## config.mk

```make
export PLATFORM = ihp-sg13g2
export DESIGN_NAME = hex_scan_ctrl_flat
export DESIGN_NICKNAME = d
export VERILOG_FILES = /design/src/rtl/hex_pkg.sv /design/src/rtl/hex_scan_ctrl_if.sv /design/src/rtl/hexdisp.sv /design/src/rtl/hex_scan_ctrl.sv /design/src/flat_wrapper.sv
export SDC_FILE = /design/constraint.sdc
export NUM_CORES = 1
export LEC_CHECK = 0
export BUFFER_PORTS_ARGS = -buffer_cell sg13g2_buf_2
export CAP_MARGIN = 20
export CORE_MARGIN = 18
export CORE_UTILIZATION = 55
export CTS_BUF_LIST = sg13g2_buf_2
export DETAILED_ROUTE_END_ITERATION = 7
export PLACE_DENSITY = 0.79
export SYNTH_ARGS = -nofsm -noshare
export SYNTH_HDL_FRONTEND = slang
export SYNTH_SLANG_ARGS = --single-unit
```

## constraint.sdc

```tcl
create_clock -name clk -period 2.4 [get_ports clk]
set_clock_uncertainty 0.1 [all_clocks]
set_input_delay 0.24 -clock clk [delete_from_list [all_inputs] [get_ports clk]]
set_output_delay 0.24 -clock clk [all_outputs]
set_load 0.005 [all_outputs]
```

## src/rtl/hex_pkg.sv

```systemverilog
// Shared constants and types for the multiplexed hex display controller.
// Holds the scan index width, reset defaults and the reference glyph patterns
// (active-low, bit order {g,f,e,d,c,b,a}).
package hex_pkg;

    localparam int unsigned IDX_W          = 3;
    localparam int unsigned NIB_W          = 4;
    localparam int unsigned SEG_W          = 7;
    localparam int unsigned DEF_NUM_DIGITS = 6;
    localparam int unsigned DEF_SCAN_DIV   = 50000;

    localparam logic [SEG_W-1:0] SEG_BLANK = 7'h7F;
    localparam logic [SEG_W-1:0] GLYPH_0   = 7'h40;
    localparam logic [SEG_W-1:0] GLYPH_1   = 7'h79;
    localparam logic [SEG_W-1:0] GLYPH_8   = 7'h00;

    // One register-file entry: the nibble and whether the digit is dark.
    typedef struct packed {
        logic             blank;
        logic [NIB_W-1:0] nibble;
    } digit_t;

    localparam digit_t DIGIT_RESET = '{blank: 1'b1, nibble: 4'h0};

endpackage

```

## src/rtl/hex_scan_ctrl_if.sv

```systemverilog
// Bus between user logic and the scan controller.
//   wr_en/wr_addr/wr_data/wr_blank : digit register write port (master -> slave)
//   hex_seg/scan_idx/frame_done    : display outputs (slave -> master)
interface hex_scan_ctrl_if
    import hex_pkg::*;
#(
    parameter int unsigned NUM_DIGITS = DEF_NUM_DIGITS
) ();

    logic                        wr_en;
    logic [IDX_W-1:0]            wr_addr;
    logic [NIB_W-1:0]            wr_data;
    logic                        wr_blank;
    logic [SEG_W*NUM_DIGITS-1:0] hex_seg;
    logic [IDX_W-1:0]            scan_idx;
    logic                        frame_done;

    modport master (
        output wr_en, wr_addr, wr_data, wr_blank,
        input  hex_seg, scan_idx, frame_done
    );

    modport slave (
        input  wr_en, wr_addr, wr_data, wr_blank,
        output hex_seg, scan_idx, frame_done
    );

endinterface

```

## src/rtl/hexdisp.sv

```systemverilog
// Combinational hex-to-7-segment decoder, active-low outputs.
//   x3..x0 : hex nibble (x3 = MSB)
//   s6..s0 : segments {g,f,e,d,c,b,a}, 0 = segment lit
module hexdisp
    import hex_pkg::*;
(
    input  logic x3,
    input  logic x2,
    input  logic x1,
    input  logic x0,
    output logic s6,
    output logic s5,
    output logic s4,
    output logic s3,
    output logic s2,
    output logic s1,
    output logic s0
);

    logic [NIB_W-1:0] x_c;
    logic [SEG_W-1:0] seg_c;

    assign x_c = {x3, x2, x1, x0};

    // Glyph lookup
    always_comb begin
        seg_c = SEG_BLANK;
        case (x_c)
            4'h0: seg_c = GLYPH_0;
            4'h1: seg_c = GLYPH_1;
            4'h2: seg_c = 7'h24;
            4'h3: seg_c = 7'h30;
            4'h4: seg_c = 7'h19;
            4'h5: seg_c = 7'h12;
            4'h6: seg_c = 7'h02;
            4'h7: seg_c = 7'h78;
            4'h8: seg_c = GLYPH_8;
            4'h9: seg_c = 7'h10;
            4'hA: seg_c = 7'h08;
            4'hB: seg_c = 7'h03;
            4'hC: seg_c = 7'h46;
            4'hD: seg_c = 7'h21;
            4'hE: seg_c = 7'h06;
            4'hF: seg_c = 7'h0E;
            default: seg_c = SEG_BLANK;
        endcase
    end

    assign {s6, s5, s4, s3, s2, s1, s0} = seg_c;

endmodule

```

## src/rtl/hex_scan_ctrl.sv

```systemverilog
// Time-multiplexed hex display controller: one shared decoder serves
// NUM_DIGITS digits, refreshing one digit per prescaled scan tick.
//   clk, resetn : clock and synchronous active-low reset
//   bus (slave) : write port for the digit register file; registered
//                 segment bus, scan index and end-of-frame pulse
module hex_scan_ctrl
    import hex_pkg::*;
#(
    parameter int unsigned NUM_DIGITS = DEF_NUM_DIGITS,
    parameter int unsigned SCAN_DIV   = DEF_SCAN_DIV
) (
    input  logic            clk,
    input  logic            resetn,
    hex_scan_ctrl_if.slave  bus
);

    localparam int unsigned DEPTH    = 1 << IDX_W;
    localparam int unsigned PRE_W    = (SCAN_DIV > 1) ? $clog2(SCAN_DIV) : 1;
    localparam int unsigned PRE_LAST = SCAN_DIV - 1;
    localparam int unsigned LAST_IDX = NUM_DIGITS - 1;

    digit_t           regs_q [DEPTH];
    digit_t           regs_d [DEPTH];
    logic [SEG_W-1:0] seg_q  [NUM_DIGITS];
    logic [SEG_W-1:0] seg_d  [NUM_DIGITS];
    logic [PRE_W-1:0] pre_q, pre_d;
    logic             tick_q, tick_d;
    logic [IDX_W-1:0] idx_q, idx_d;
    logic             fd_q, fd_d;

    digit_t           cur_c;
    logic [SEG_W-1:0] dec_c;

    // Register file is sized to the full index space so the scan read never
    // leaves the array; entries at or above NUM_DIGITS are never written.
    assign cur_c = regs_q[idx_q];

    hexdisp u_dec (
        .x3 (cur_c.nibble[3]),
        .x2 (cur_c.nibble[2]),
        .x1 (cur_c.nibble[1]),
        .x0 (cur_c.nibble[0]),
        .s6 (dec_c[6]),
        .s5 (dec_c[5]),
        .s4 (dec_c[4]),
        .s3 (dec_c[3]),
        .s2 (dec_c[2]),
        .s1 (dec_c[1]),
        .s0 (dec_c[0])
    );

    // Next-state: prescaler, scan step, segment latch and register writes
    always_comb begin
        regs_d = regs_q;
        seg_d  = seg_q;
        pre_d  = (pre_q == PRE_W'(PRE_LAST)) ? '0 : pre_q + PRE_W'(1);
        tick_d = (pre_q == PRE_W'(PRE_LAST));
        idx_d  = idx_q;
        fd_d   = 1'b0;

        // Refresh reads regs_q, so a same-edge write lands after this frame.
        if (tick_q) begin
            for (int k = 0; k < int'(NUM_DIGITS); k++) begin
                if (idx_q == IDX_W'(k)) begin
                    seg_d[k] = cur_c.blank ? SEG_BLANK : dec_c;
                end
            end
            fd_d  = (idx_q == IDX_W'(LAST_IDX));
            idx_d = fd_d ? '0 : idx_q + IDX_W'(1);
        end

        if (bus.wr_en && (32'(bus.wr_addr) < NUM_DIGITS)) begin
            regs_d[bus.wr_addr] = '{blank: bus.wr_blank, nibble: bus.wr_data};
        end
    end

    // State registers
    always_ff @(posedge clk) begin
        if (!resetn) begin
            for (int k = 0; k < int'(DEPTH); k++) begin
                regs_q[k] <= DIGIT_RESET;
            end
            for (int k = 0; k < int'(NUM_DIGITS); k++) begin
                seg_q[k] <= SEG_BLANK;
            end
            pre_q  <= '0;
            tick_q <= 1'b0;
            idx_q  <= '0;
            fd_q   <= 1'b0;
        end else begin
            regs_q <= regs_d;
            seg_q  <= seg_d;
            pre_q  <= pre_d;
            tick_q <= tick_d;
            idx_q  <= idx_d;
            fd_q   <= fd_d;
        end
    end

    // Pack per-digit segment registers onto the output bus
    for (genvar g = 0; g < NUM_DIGITS; g++) begin : g_seg
        assign bus.hex_seg[SEG_W*g +: SEG_W] = seg_q[g];
    end

    assign bus.scan_idx   = idx_q;
    assign bus.frame_done = fd_q;

endmodule

```

## src/flat_wrapper.sv

```systemverilog
// flat-port wrapper written by rule: the top's interface ports become plain ports
module hex_scan_ctrl_flat import hex_pkg::*;
#(
    parameter int unsigned NUM_DIGITS = DEF_NUM_DIGITS,
    parameter int unsigned SCAN_DIV   = DEF_SCAN_DIV
)
  (clk, resetn, bus_wr_en, bus_wr_addr, bus_wr_data, bus_wr_blank, bus_hex_seg, bus_scan_idx, bus_frame_done);
  hex_scan_ctrl_if #(.NUM_DIGITS(NUM_DIGITS)) bus_i ();
  input  logic clk;
  input  logic resetn;
  input wire logic [$bits(bus_i.wr_en)-1:0] bus_wr_en;
  input wire logic [$bits(bus_i.wr_addr)-1:0] bus_wr_addr;
  input wire logic [$bits(bus_i.wr_data)-1:0] bus_wr_data;
  input wire logic [$bits(bus_i.wr_blank)-1:0] bus_wr_blank;
  output wire logic [$bits(bus_i.hex_seg)-1:0] bus_hex_seg;
  output wire logic [$bits(bus_i.scan_idx)-1:0] bus_scan_idx;
  output wire logic [$bits(bus_i.frame_done)-1:0] bus_frame_done;
  assign bus_i.wr_en = bus_wr_en;
  assign bus_i.wr_addr = bus_wr_addr;
  assign bus_i.wr_data = bus_wr_data;
  assign bus_i.wr_blank = bus_wr_blank;
  assign bus_hex_seg = bus_i.hex_seg;
  assign bus_scan_idx = bus_i.scan_idx;
  assign bus_frame_done = bus_i.frame_done;
  hex_scan_ctrl #(.NUM_DIGITS(NUM_DIGITS), .SCAN_DIV(SCAN_DIV)) u_core (.clk(clk), .resetn(resetn), .bus(bus_i));
endmodule
```

==> impl_metrics.env, run 1 <==
export IMPL_utilization_pct=64.17
export IMPL_gp_congestion=0.5171
export IMPL_grt_max_degree=17
export IMPL_rsz0062_at_grt="no"
export IMPL_dr_pass1_iters=4
export IMPL_crit_arrival_ns=2.06
export IMPL_power_density_nw_per_um2=269.0
export IMPL_final_hold_viol_count=0
export IMPL_yosysUniqueCellTypes=32
export IMPL_clock_path_buffers=2
export IMPL_die_y_um=158.5
export IMPL_violations="fanout limit"
export IMPL_hold_path_class="input port to register"
export IMPL_crit_fanout=8
export IMPL_cellLeakagePower_uw=0.3694
export IMPL_synthMuxAreaShare_pct=6.619
export IMPL_ant_nets=0
export IMPL_ys_seq_elements=93
export IMPL_portBuffers=56
export IMPL_syn_to_final_growth_pct=14.69
export IMPL_cts_sinks=93
export IMPL_power_uw=2546
export IMPL_antenna_found_initial=0
export IMPL_postCtsHoldBufs=2
export IMPL_initial_core_util_pct=55.95
export IMPL_antenna_cells=0
export IMPL_cts_resized_gates=0
export IMPL_grt_ovfl_total=0
export IMPL_reg2regPathDepth=8
export IMPL_max_cap_viol_count=0
export IMPL_drtIter0Drc=167
export IMPL_grt_usage_pct=7.772
export IMPL_synthCells=463
export IMPL_timing_rr_end="u_core.bus.hex_seg[29]$_SDFFE_PN1P_"
export IMPL_clk_latency_ns=0.35
export IMPL_r2r_start="u_core.bus.scan_idx[1]$_SDFFE_PN0P_"
export IMPL_path_class="register to register"
export IMPL_netlist_area_um2=8252
export IMPL_nNetsFinal=634
export IMPL_critPathCapture="u_core.bus.hex_seg[29]$_SDFFE_PN1P_"
export IMPL_cts_root_buf="buf_2"
export IMPL_wl_mm=13.92
export IMPL_start_kind="register"
export IMPL_synth_xor_xnor_area_share_pct=2.815
export IMPL_required_ns=2.50
export IMPL_cp_startpoint="u_core.bus.scan_idx[1]$_SDFFE_PN0P_"
export IMPL_grt_pass1_wl_mm=22.82
export IMPL_wl_per_cell_um=22.30
export IMPL_max_slew_margin_pct=75.84
export IMPL_synth_comb_area_leader="simple AND/OR/NAND/NOR gates"
export IMPL_dp_hpwl_mm=10.93
export IMPL_final_cell_mix="dfrbpq_1, tiehi, nor2_1"
export IMPL_dieArea_um2=25120
export IMPL_synth_area_per_cell_um2=17.82
export IMPL_clkTransAtPathRegs_ns=0.08
export IMPL_yosysSeqAreaShare_pct=55.21
export IMPL_min_period_ns=1.956
export IMPL_worstMarginPinSlew_ns=0.6058
export IMPL_synth_compound_area_share_pct=9.253
export IMPL_fmax_mhz=511.3
export IMPL_first_global_vias=3651
export IMPL_vdd_drop_max_uv=6141
export IMPL_ioPinCount=57
export IMPL_rows=32
export IMPL_cts_buffers=17
export IMPL_drcViolationCount=0
export IMPL_synth_simple_area_share_pct=21.09
export IMPL_slew_violations=0
export IMPL_run_status="complete, but fails checks"
export IMPL_cts_setup_buffers=0
export IMPL_yosys_warnings=1
export IMPL_cts_tree="done"
export IMPL_min_path_cells=4
export IMPL_htreeDepth=4
export IMPL_setup_tns_ns=0
export IMPL_critPathCaptureType="register"
export IMPL_nWellTaps=0
export IMPL_period_share_pct=81.50
export IMPL_final_setup_viol_count=0
export IMPL_vias=3439
export IMPL_drive_gt1_share_pct=13.30
export IMPL_drv_fanout=1
export IMPL_r2r_slack_ns=0.44
export IMPL_core_um2=14750
export IMPL_fill_cells=756
export IMPL_vias_per_cell=5.511
export IMPL_die_w_um=158.5
## flip-flops by register name (all words and copies together) (netlist names)
signal                 count
u_core.bus.hex_seg        42
u_core.regs_q             30
u_core.pre_q              16
u_core.bus.scan_idx        3
u_core.bus.frame_done      1
u_core.tick_q              1
## metal layers
| layer | vias to the layer above | wire length, um | GRT usage [%] |
|---|---|---|---|
| Metal3 | 53 | 6265 | 12.35 |
| Metal4 | 0 | 301 | 0.1436 |
| Metal1 | 1851 | - | - |
| Metal5 | - | 0 | 0 |
| Metal2 | 1535 | 7352 | 19.48 |
## worst min path at each step
stage	endpoint	from
2_1_floorplan	u_core.pre_q[0]$_SDFF_PP0_	u_core.pre_q[0]$_SDFF_PP0_
3_3_place_gp	u_core.bus.hex_seg[33]$_SDFFE_PN1P_	u_core.bus.hex_seg[33]$_SDFFE_PN1P_
3_5_place_dp	u_core.bus.hex_seg[11]$_SDFFE_PN1P_	u_core.bus.hex_seg[11]$_SDFFE_PN1P_
4_1_cts	u_core.regs_q[23]$_SDFFE_PN0P_	bus_wr_data[3]
5_1_grt	u_core.regs_q[22]$_SDFFE_PN0P_	bus_wr_addr[2]
6_report	u_core.regs_q[20]$_SDFFE_PN0P_	bus_wr_addr[2]
## final cells by class
class	instances	area (um2)	area share [%]
repair buffers	79	720.3	7.611
clock inverters	3	16.33	0.1725
tie cells	93	675.0	7.132
flip-flops and latches	93	4556	48.14
inverters	11	59.88	0.6327
clock buffers	17	154.2	1.630
multi-input cells	328	3282	34.68
## worst max-delay path, cell delays in order (launching register included)
cell      delay (ns)
dfrbpq_1        0.22
buf_1           0.21
mux2_1          0.21
a22oi_1         0.15
and2_1          0.17
buf_1           0.17
nor2_1          0.08
a221oi_1        0.35
a21oi_1         0.14
## report_power, final
group	switching, uW	internal [uW]
Sequential	6.80	1980
Combinational	63.9	34.0
Clock	320	142
## Yosys cell counts, drive strengths merged
| master | n | area (um2) |
|---|---|---|
| a21o | 2 | 25.40 |
| a21oi | 54 | 495.3 |
| a221oi | 2 | 29.03 |
| a22oi | 8 | 86.79 |
| and2 | 22 | 199.6 |
| and4 | 1 | 14.52 |
| buf | 30 | 346.6 |
| dfrbpq | 93 | 4556 |
| inv | 11 | 59.88 |
| mux2 | 28 | 508.0 |
| mux4 | 1 | 38.10 |
| nand2 | 34 | 254.0 |
| nand2b | 14 | 127.0 |
| nand3 | 9 | 81.65 |
| nand4 | 5 | 54.43 |
| nor2 | 82 | 595.1 |
| nor2b | 8 | 76.20 |
| nor3 | 16 | 145.2 |
| nor4 | 10 | 174.2 |
| o21ai | 14 | 127.0 |
| or2 | 2 | 18.14 |
| tiehi | 1 | 7.258 |
| xnor2 | 10 | 145.2 |
| xor2 | 6 | 87.09 |
## through the flow
step / hold slack, ns / cell area [um2] / instances / worst slack, ns
2_1_floorplan: 0.1809 / 8920 / 555 / 0.9071
3_3_place_gp: 0.1922 / 9212 / 599 / 0.5543
3_5_place_dp: 0.1929 / 9212 / 599 / 0.5087
4_1_cts: 0.001689 / 9415 / 621 / 0.4749
5_1_grt: 0.03289 / 9464 / 624 / 0.2552
6_report: 0.06834 / 9464 / 624 / 0.4440
## cells by family (layout without fill, tap and decap cells)
family | count (synthesis) | after routing
AND/OR/NAND/NOR | 203 | 203
other | 1 | 93
buffers and inverters | 41 | 110
flip-flops | 93 | 93
AO/OA/AOI/OAI | 80 | 80
multiplexers | 29 | 29
XOR/XNOR | 16 | 16
No activity file was read; power rests on OpenSTA's default activity.
==> run 2: changes to the inputs <==
clock period = 2 ns   (was 2.4 ns; I/O delays follow)
==> run 2 against run 1 <==
  * Die area unchanged
  * The run still ends with fanout limit unresolved
  * Sequential share of layout area down 0.54 points
  * Final area rose by 1.1%
  * Largest power group unchanged
  * First-iteration DRC count rose by 14%
  * Routed wire length rose by 1.9%
  * Non-clock buffer count is 8 higher
  * Hold slack lost 0.020 ns
  * Register-to-register slack worse by 0.30 ns
  * Clock-buffer cell count unchanged
  * Sequential cell count unchanged
  * Critical endpoint is now u_core.bus.hex_seg[0]$_SDFFE_PN1P_
==> impl_metrics.env, run 2 (same netlist as run 1, synthesis figures left out) <==
export IMPL_run_status="complete, but fails checks"
export IMPL_violations="fanout limit"
export IMPL_cts_root_buf="buf_2"
export IMPL_drive_gt1_share_pct=13.61
export IMPL_htreeDepth=4
export IMPL_max_slew_margin_pct=80.56
export IMPL_grt_pass1_wl_mm=23.13
export IMPL_critPathCapture="u_core.bus.hex_seg[0]$_SDFFE_PN1P_"
export IMPL_nNetsFinal=642
export IMPL_reg2regPathDepth=8
export IMPL_period_share_pct=92.96
export IMPL_cellLeakagePower_uw=0.3627
export IMPL_die_y_um=158.5
export IMPL_cts_tree="done"
export IMPL_slew_violations=0
export IMPL_wl_mm=14.19
export IMPL_initial_core_util_pct=55.95
export IMPL_vias=3516
export IMPL_crit_fanout=8
export IMPL_grt_ovfl_total=0
export IMPL_antenna_found_initial=0
export IMPL_ioPinCount=57
export IMPL_wl_metal4_um=393
export IMPL_portBuffers=56
export IMPL_hold_worst_slack_ns=0.04857
export IMPL_critPathCaptureType="register"
export IMPL_cts_buffers=17
export IMPL_max_cap_viol_count=0
export IMPL_vias_per_cell=5.563
export IMPL_min_path_cells=4
export IMPL_ant_nets=0
export IMPL_dr_pass1_iters=4
export IMPL_power_density_nw_per_um2=319.5
export IMPL_final_setup_viol_count=0
export IMPL_route_metal3_wl_mm=6.390
export IMPL_clk_latency_ns=0.34
export IMPL_largest_reg_flops=42
export IMPL_wl_per_cell_um=22.44
export IMPL_setup_ws_ns=0.1409
export IMPL_drv_fanout=1
export IMPL_clkTransAtPathRegs_ns=0.07
export IMPL_drtIter0Drc=191
export IMPL_path_class="register to register"
export IMPL_timing_rr_end="u_core.bus.hex_seg[0]$_SDFFE_PN1P_"
export IMPL_multi_input_area_um2=3282
export IMPL_cts_resized_gates=0
export IMPL_grt_usage_pct=7.811
export IMPL_crit_arrival_ns=1.97
export IMPL_fmax_mhz=537.9
export IMPL_rows=32
export IMPL_layout_area_seq_um2=4556
export IMPL_start_kind="register"
export IMPL_dp_hpwl_mm=11.09
export IMPL_clock_path_buffers=2
export IMPL_cts_sinks=93
export IMPL_die_w_um=158.5
export IMPL_r2r_slack_ns=0.14
export IMPL_core_um2=14750
export IMPL_cp_startpoint="u_core.bus.scan_idx[1]$_SDFFE_PN0P_"
export IMPL_r2r_start="u_core.bus.scan_idx[1]$_SDFFE_PN0P_"
export IMPL_fill_cells=754
export IMPL_gp_congestion=0.5197
export IMPL_vdd_drop_max_uv=5453
export IMPL_place_ws_ns=0.09237
export IMPL_wl_metal2_mm=7.401
export IMPL_final_hold_viol_count=0
export IMPL_dieArea_um2=25120
export IMPL_grt_max_degree=17
export IMPL_antenna_cells=0
export IMPL_nWellTaps=0
export IMPL_first_global_vias=3658
export IMPL_final_cell_mix="dfrbpq_1, tiehi, nor2_1"
export IMPL_min_period_ns=1.859
export IMPL_utilization_pct=64.90
export IMPL_drcViolationCount=0
export IMPL_syn_to_final_growth_pct=15.99
export IMPL_hold_path_class="input port to register"
export IMPL_required_ns=2.11
export IMPL_worstMarginPinSlew_ns=0.4874
[run 2: area by class of cell]
| cell class | count | share of cell area [%] |
|---|---|---|
| inverter | 11 | 0.6256 |
| timing repair buffer | 87 | 8.645 |
| clock buffer | 17 | 1.611 |
| clock inverter | 3 | 0.1706 |
| multi-input combinational | 328 | 34.29 |
| tie | 93 | 7.052 |
| sequential | 93 | 47.60 |
[run 2: where the power goes]
| group | switching [uW] | internal (uW) | total, uW |
|---|---|---|---|
| registers | 8.17 | 2380 | 2380 |
| logic | 79.0 | 44.7 | 124 |
| clock network | 380 | 171 | 551 |
| total | 468 | 2590 | 3060 |
[run 2: timing repair]
| action | CTS | global route |
|---|---|---|
| endpoints found under the hold margin | 11 | 0 |
| setup buffers | 0 | 3 |
| hold buffers | 5 | 0 |
| setup endpoints to repair | 0 | 12 |
[run 2: how the worst min path moves through the flow]
stage,startpoint,end,slack [ns]
6_report,bus_wr_addr[1],u_core.regs_q[14]$_SDFFE_PN1P_,0.05
5_1_grt,bus_wr_addr[1],u_core.regs_q[14]$_SDFFE_PN1P_,0.005
4_1_cts,bus_wr_addr[1],u_core.regs_q[14]$_SDFFE_PN1P_,0.03
3_5_place_dp,u_core.bus.hex_seg[6]$_SDFFE_PN1P_,u_core.bus.hex_seg[6]$_SDFFE_PN1P_,0.19
3_3_place_gp,u_core.bus.hex_seg[28]$_SDFFE_PN1P_,u_core.bus.hex_seg[28]$_SDFFE_PN1P_,0.19
2_1_floorplan,u_core.pre_q[0]$_SDFF_PP0_,u_core.pre_q[0]$_SDFF_PP0_,0.18
[run 2: worst max-delay path: stages (launching register included)]
cell and delay [ns]:
dfrbpq_1 0.28, buf_1 0.21, mux2_1 0.20, a22oi_1 0.19, nand2_2 0.20, nor4_2 0.27, nor4_2 0.12, buf_8 0.10
a21oi_1 0.07
[run 2: layer usage]
metal,vias to the layer above,track usage [%],share of wire (%)
Metal1,1871,-,-
Metal2,1583,19.32,52
Metal3,62,12.71,45
Metal4,0,0,2.8
Metal5,-,0,0
[run 2: through the flow]
step            TNS [ns]  instance area (um2)  power [uW]  std cells
2_1_floorplan          0                 8920        2509        555
3_3_place_gp           0                 9248        2535        604
3_5_place_dp           0                 9248        2539        604
4_1_cts                0                 9500        3069        629
5_1_grt        -0.004725                 9571        3156        632
6_report               0                 9571        3058        632
==> run 3: changes to the inputs <==
GPL_TIMING_DRIVEN = 0   (was unset)
HOLD_SLACK_MARGIN = 0.06   (was unset)
==> run 3 against run 2 <==
  * The flow still finishes with violations (fanout limit)
  * Register-to-register slack barely moved
  * Clock-buffer cell count did not move
  * Die area did not move
  * Sequential share of layout area fell by 1.9 points
  * Critical path depth rose by 3
  * Utilization rose by 2.7 points
  * Final area rose by 4.2%
==> impl_metrics.env, run 3 (same netlist as run 1, synthesis figures left out) <==
export IMPL_ioPinCount=57
export IMPL_nWellTaps=0
export IMPL_min_period_ns=1.869
export IMPL_wl_mm=14.67
export IMPL_clock_path_buffers=2
export IMPL_start_kind="register"
export IMPL_power_uw=3075
export IMPL_dp_cells=625
export IMPL_holdPathEnd="u_core.bus.hex_seg[38]$_SDFFE_PN1P_"
export IMPL_gp_congestion=0.5224
export IMPL_cts_root_buf="buf_2"
export IMPL_cts_buffers=17
export IMPL_dieArea_um2=25120
export IMPL_grt_max_degree=17
export IMPL_setup_ws_ns=0.1307
export IMPL_core_um2=14750
export IMPL_ant_nets=0
export IMPL_antenna_found_initial=0
export IMPL_vias_per_cell=5.452
export IMPL_grt_pass1_wl_mm=24.13
export IMPL_cts_sinks=93
export IMPL_drv_fanout=1
export IMPL_htreeDepth=4
export IMPL_final_hold_viol_count=0
export IMPL_die_w_um=158.5
export IMPL_nNetsFinal=673
export IMPL_cts_tree="done"
export IMPL_clk_latency_ns=0.33
export IMPL_max_slew_margin_pct=75.61
export IMPL_dp_hpwl_mm=11.35
export IMPL_first_global_vias=3848
export IMPL_power_density_nw_per_um2=308.3
export IMPL_final_cell_mix="tiehi, dfrbpq_1, nor2_1, buf_2, a21oi_1"
export IMPL_drive_gt1_share_pct=15.69
export IMPL_path_class="register to register"
export IMPL_period_share_pct=93.47
export IMPL_drcViolationCount=0
export IMPL_largest_reg_flops=42
export IMPL_final_setup_viol_count=0
export IMPL_fin_cells=663
export IMPL_clkTransAtPathRegs_ns=0.08
export IMPL_fmax_mhz=534.9
export IMPL_max_cap_viol_count=0
export IMPL_dr_pass1_iters=4
export IMPL_antenna_cells=0
export IMPL_vdd_drop_max_uv=3901
export IMPL_initial_core_util_pct=55.95
export IMPL_die_y_um=158.5
export IMPL_crit_fanout=8
export IMPL_min_path_cells=2
export IMPL_r2r_start="u_core.bus.scan_idx[1]$_SDFFE_PN0P_"
export IMPL_r2r_slack_ns=0.13
export IMPL_final_common_cell="tiehi"
export IMPL_cellLeakagePower_uw=0.3455
export IMPL_timing_rr_end="u_core.bus.hex_seg[28]$_SDFFE_PN1P_"
export IMPL_portBuffers=55
export IMPL_worstMarginPinSlew_ns=0.6116
export IMPL_hold_worst_slack_ns=0.2140
export IMPL_reg2regPathDepth=11
export IMPL_wl_per_cell_um=22.12
export IMPL_utilization_pct=67.63
export IMPL_place_ws_ns=-0.1562
export IMPL_hold_path_class="register to register"
export IMPL_grt_usage_pct=8.137
export IMPL_critPathCaptureType="register"
export IMPL_rows=32
export IMPL_syn_to_final_growth_pct=20.87
export IMPL_vias=3615
export IMPL_run_status="complete, but fails checks"
export IMPL_grt_ovfl_total=0
export IMPL_violations="fanout limit"
export IMPL_crit_arrival_ns=1.98
export IMPL_hold_start="u_core.bus.hex_seg[38]$_SDFFE_PN1P_"
export IMPL_fill_cells=742
export IMPL_required_ns=2.11
export IMPL_drtIter0Drc=149
export IMPL_rsz0062_at_grt="no"
export IMPL_slew_violations=0
[run 3: cell types whose count changed in the layout (fill, tap and decap cells not counted), sizes merged]
cell and change:
buf +25, dlygate4sd3 +6
[run 3: layer usage]
layer / GRT usage, % / routed length [um]
Metal2: 20.68 / 7946
Metal3: 12.82 / 6388
Metal4: 0 / 333
Metal5: 0 / 0
[run 3: critical path: stages, from the launching register on]
cell	delay [ns]
dfrbpq_2	0.23
buf_16	0.09
buf_8	0.07
buf_4	0.11
mux2_1	0.17
a22oi_1	0.16
nand2_2	0.10
buf_1	0.16
nor4_2	0.25
nor4_2	0.10
buf_2	0.13
a21oi_1	0.09
[run 3: worst max path at each step]
stage          slack, ns                                start                                   to
2_1_floorplan       0.51  u_core.bus.scan_idx[1]$_SDFFE_PN0P_  u_core.bus.hex_seg[29]$_SDFFE_PN1P_
6_report            0.13  u_core.bus.scan_idx[1]$_SDFFE_PN0P_  u_core.bus.hex_seg[28]$_SDFFE_PN1P_
3_3_place_gp        0.26  u_core.bus.scan_idx[1]$_SDFFE_PN0P_  u_core.bus.hex_seg[28]$_SDFFE_PN1P_
3_5_place_dp       -0.16  u_core.bus.scan_idx[1]$_SDFFE_PN0P_  u_core.bus.hex_seg[28]$_SDFFE_PN1P_
4_1_cts             0.03  u_core.bus.scan_idx[1]$_SDFFE_PN0P_   u_core.bus.hex_seg[3]$_SDFFE_PN1P_
5_1_grt            0.008  u_core.bus.scan_idx[2]$_SDFFE_PN0P_  u_core.bus.hex_seg[30]$_SDFFE_PN1P_
[run 3: area by class of cell]
cell class / instances / area, um2 / share of cell area [%]
clock inverters: 3 / 16.33 / 0.1637
repair buffers: 88 / 869.1 / 8.714
clock buffers: 17 / 154.2 / 1.546
multi-input cells: 328 / 3295 / 33.04
tie cells: 93 / 675.0 / 6.767
inverters: 11 / 59.88 / 0.6003
plain buffers: 30 / 346.6 / 3.475
flip-flops and latches: 93 / 4558 / 45.70
[run 3: metrics by stage]
step                      setup TNS, ns  cell area, um2
after floorplan                       0            8920
after global placement                0            9419
after detailed placement         -1.556            9527
after CTS                             0            9876
after global routing                  0            9974
final                                 0            9974
[run 3: where the power goes]
part	internal, uW	switching, uW
registers	2370	7.45
logic	54.5	83.8
clock network	171	383
[run 3: what timing repair did]
item | CTS | global route
pin swaps | 2 | 5
gates resized for setup | 3 | 4
setup buffers | 1 | 6
hold buffers | 10 | 1
gates cloned | 0 | 0
hold endpoints to repair | 21 | 1
endpoints found under the setup margin | 31 | 31
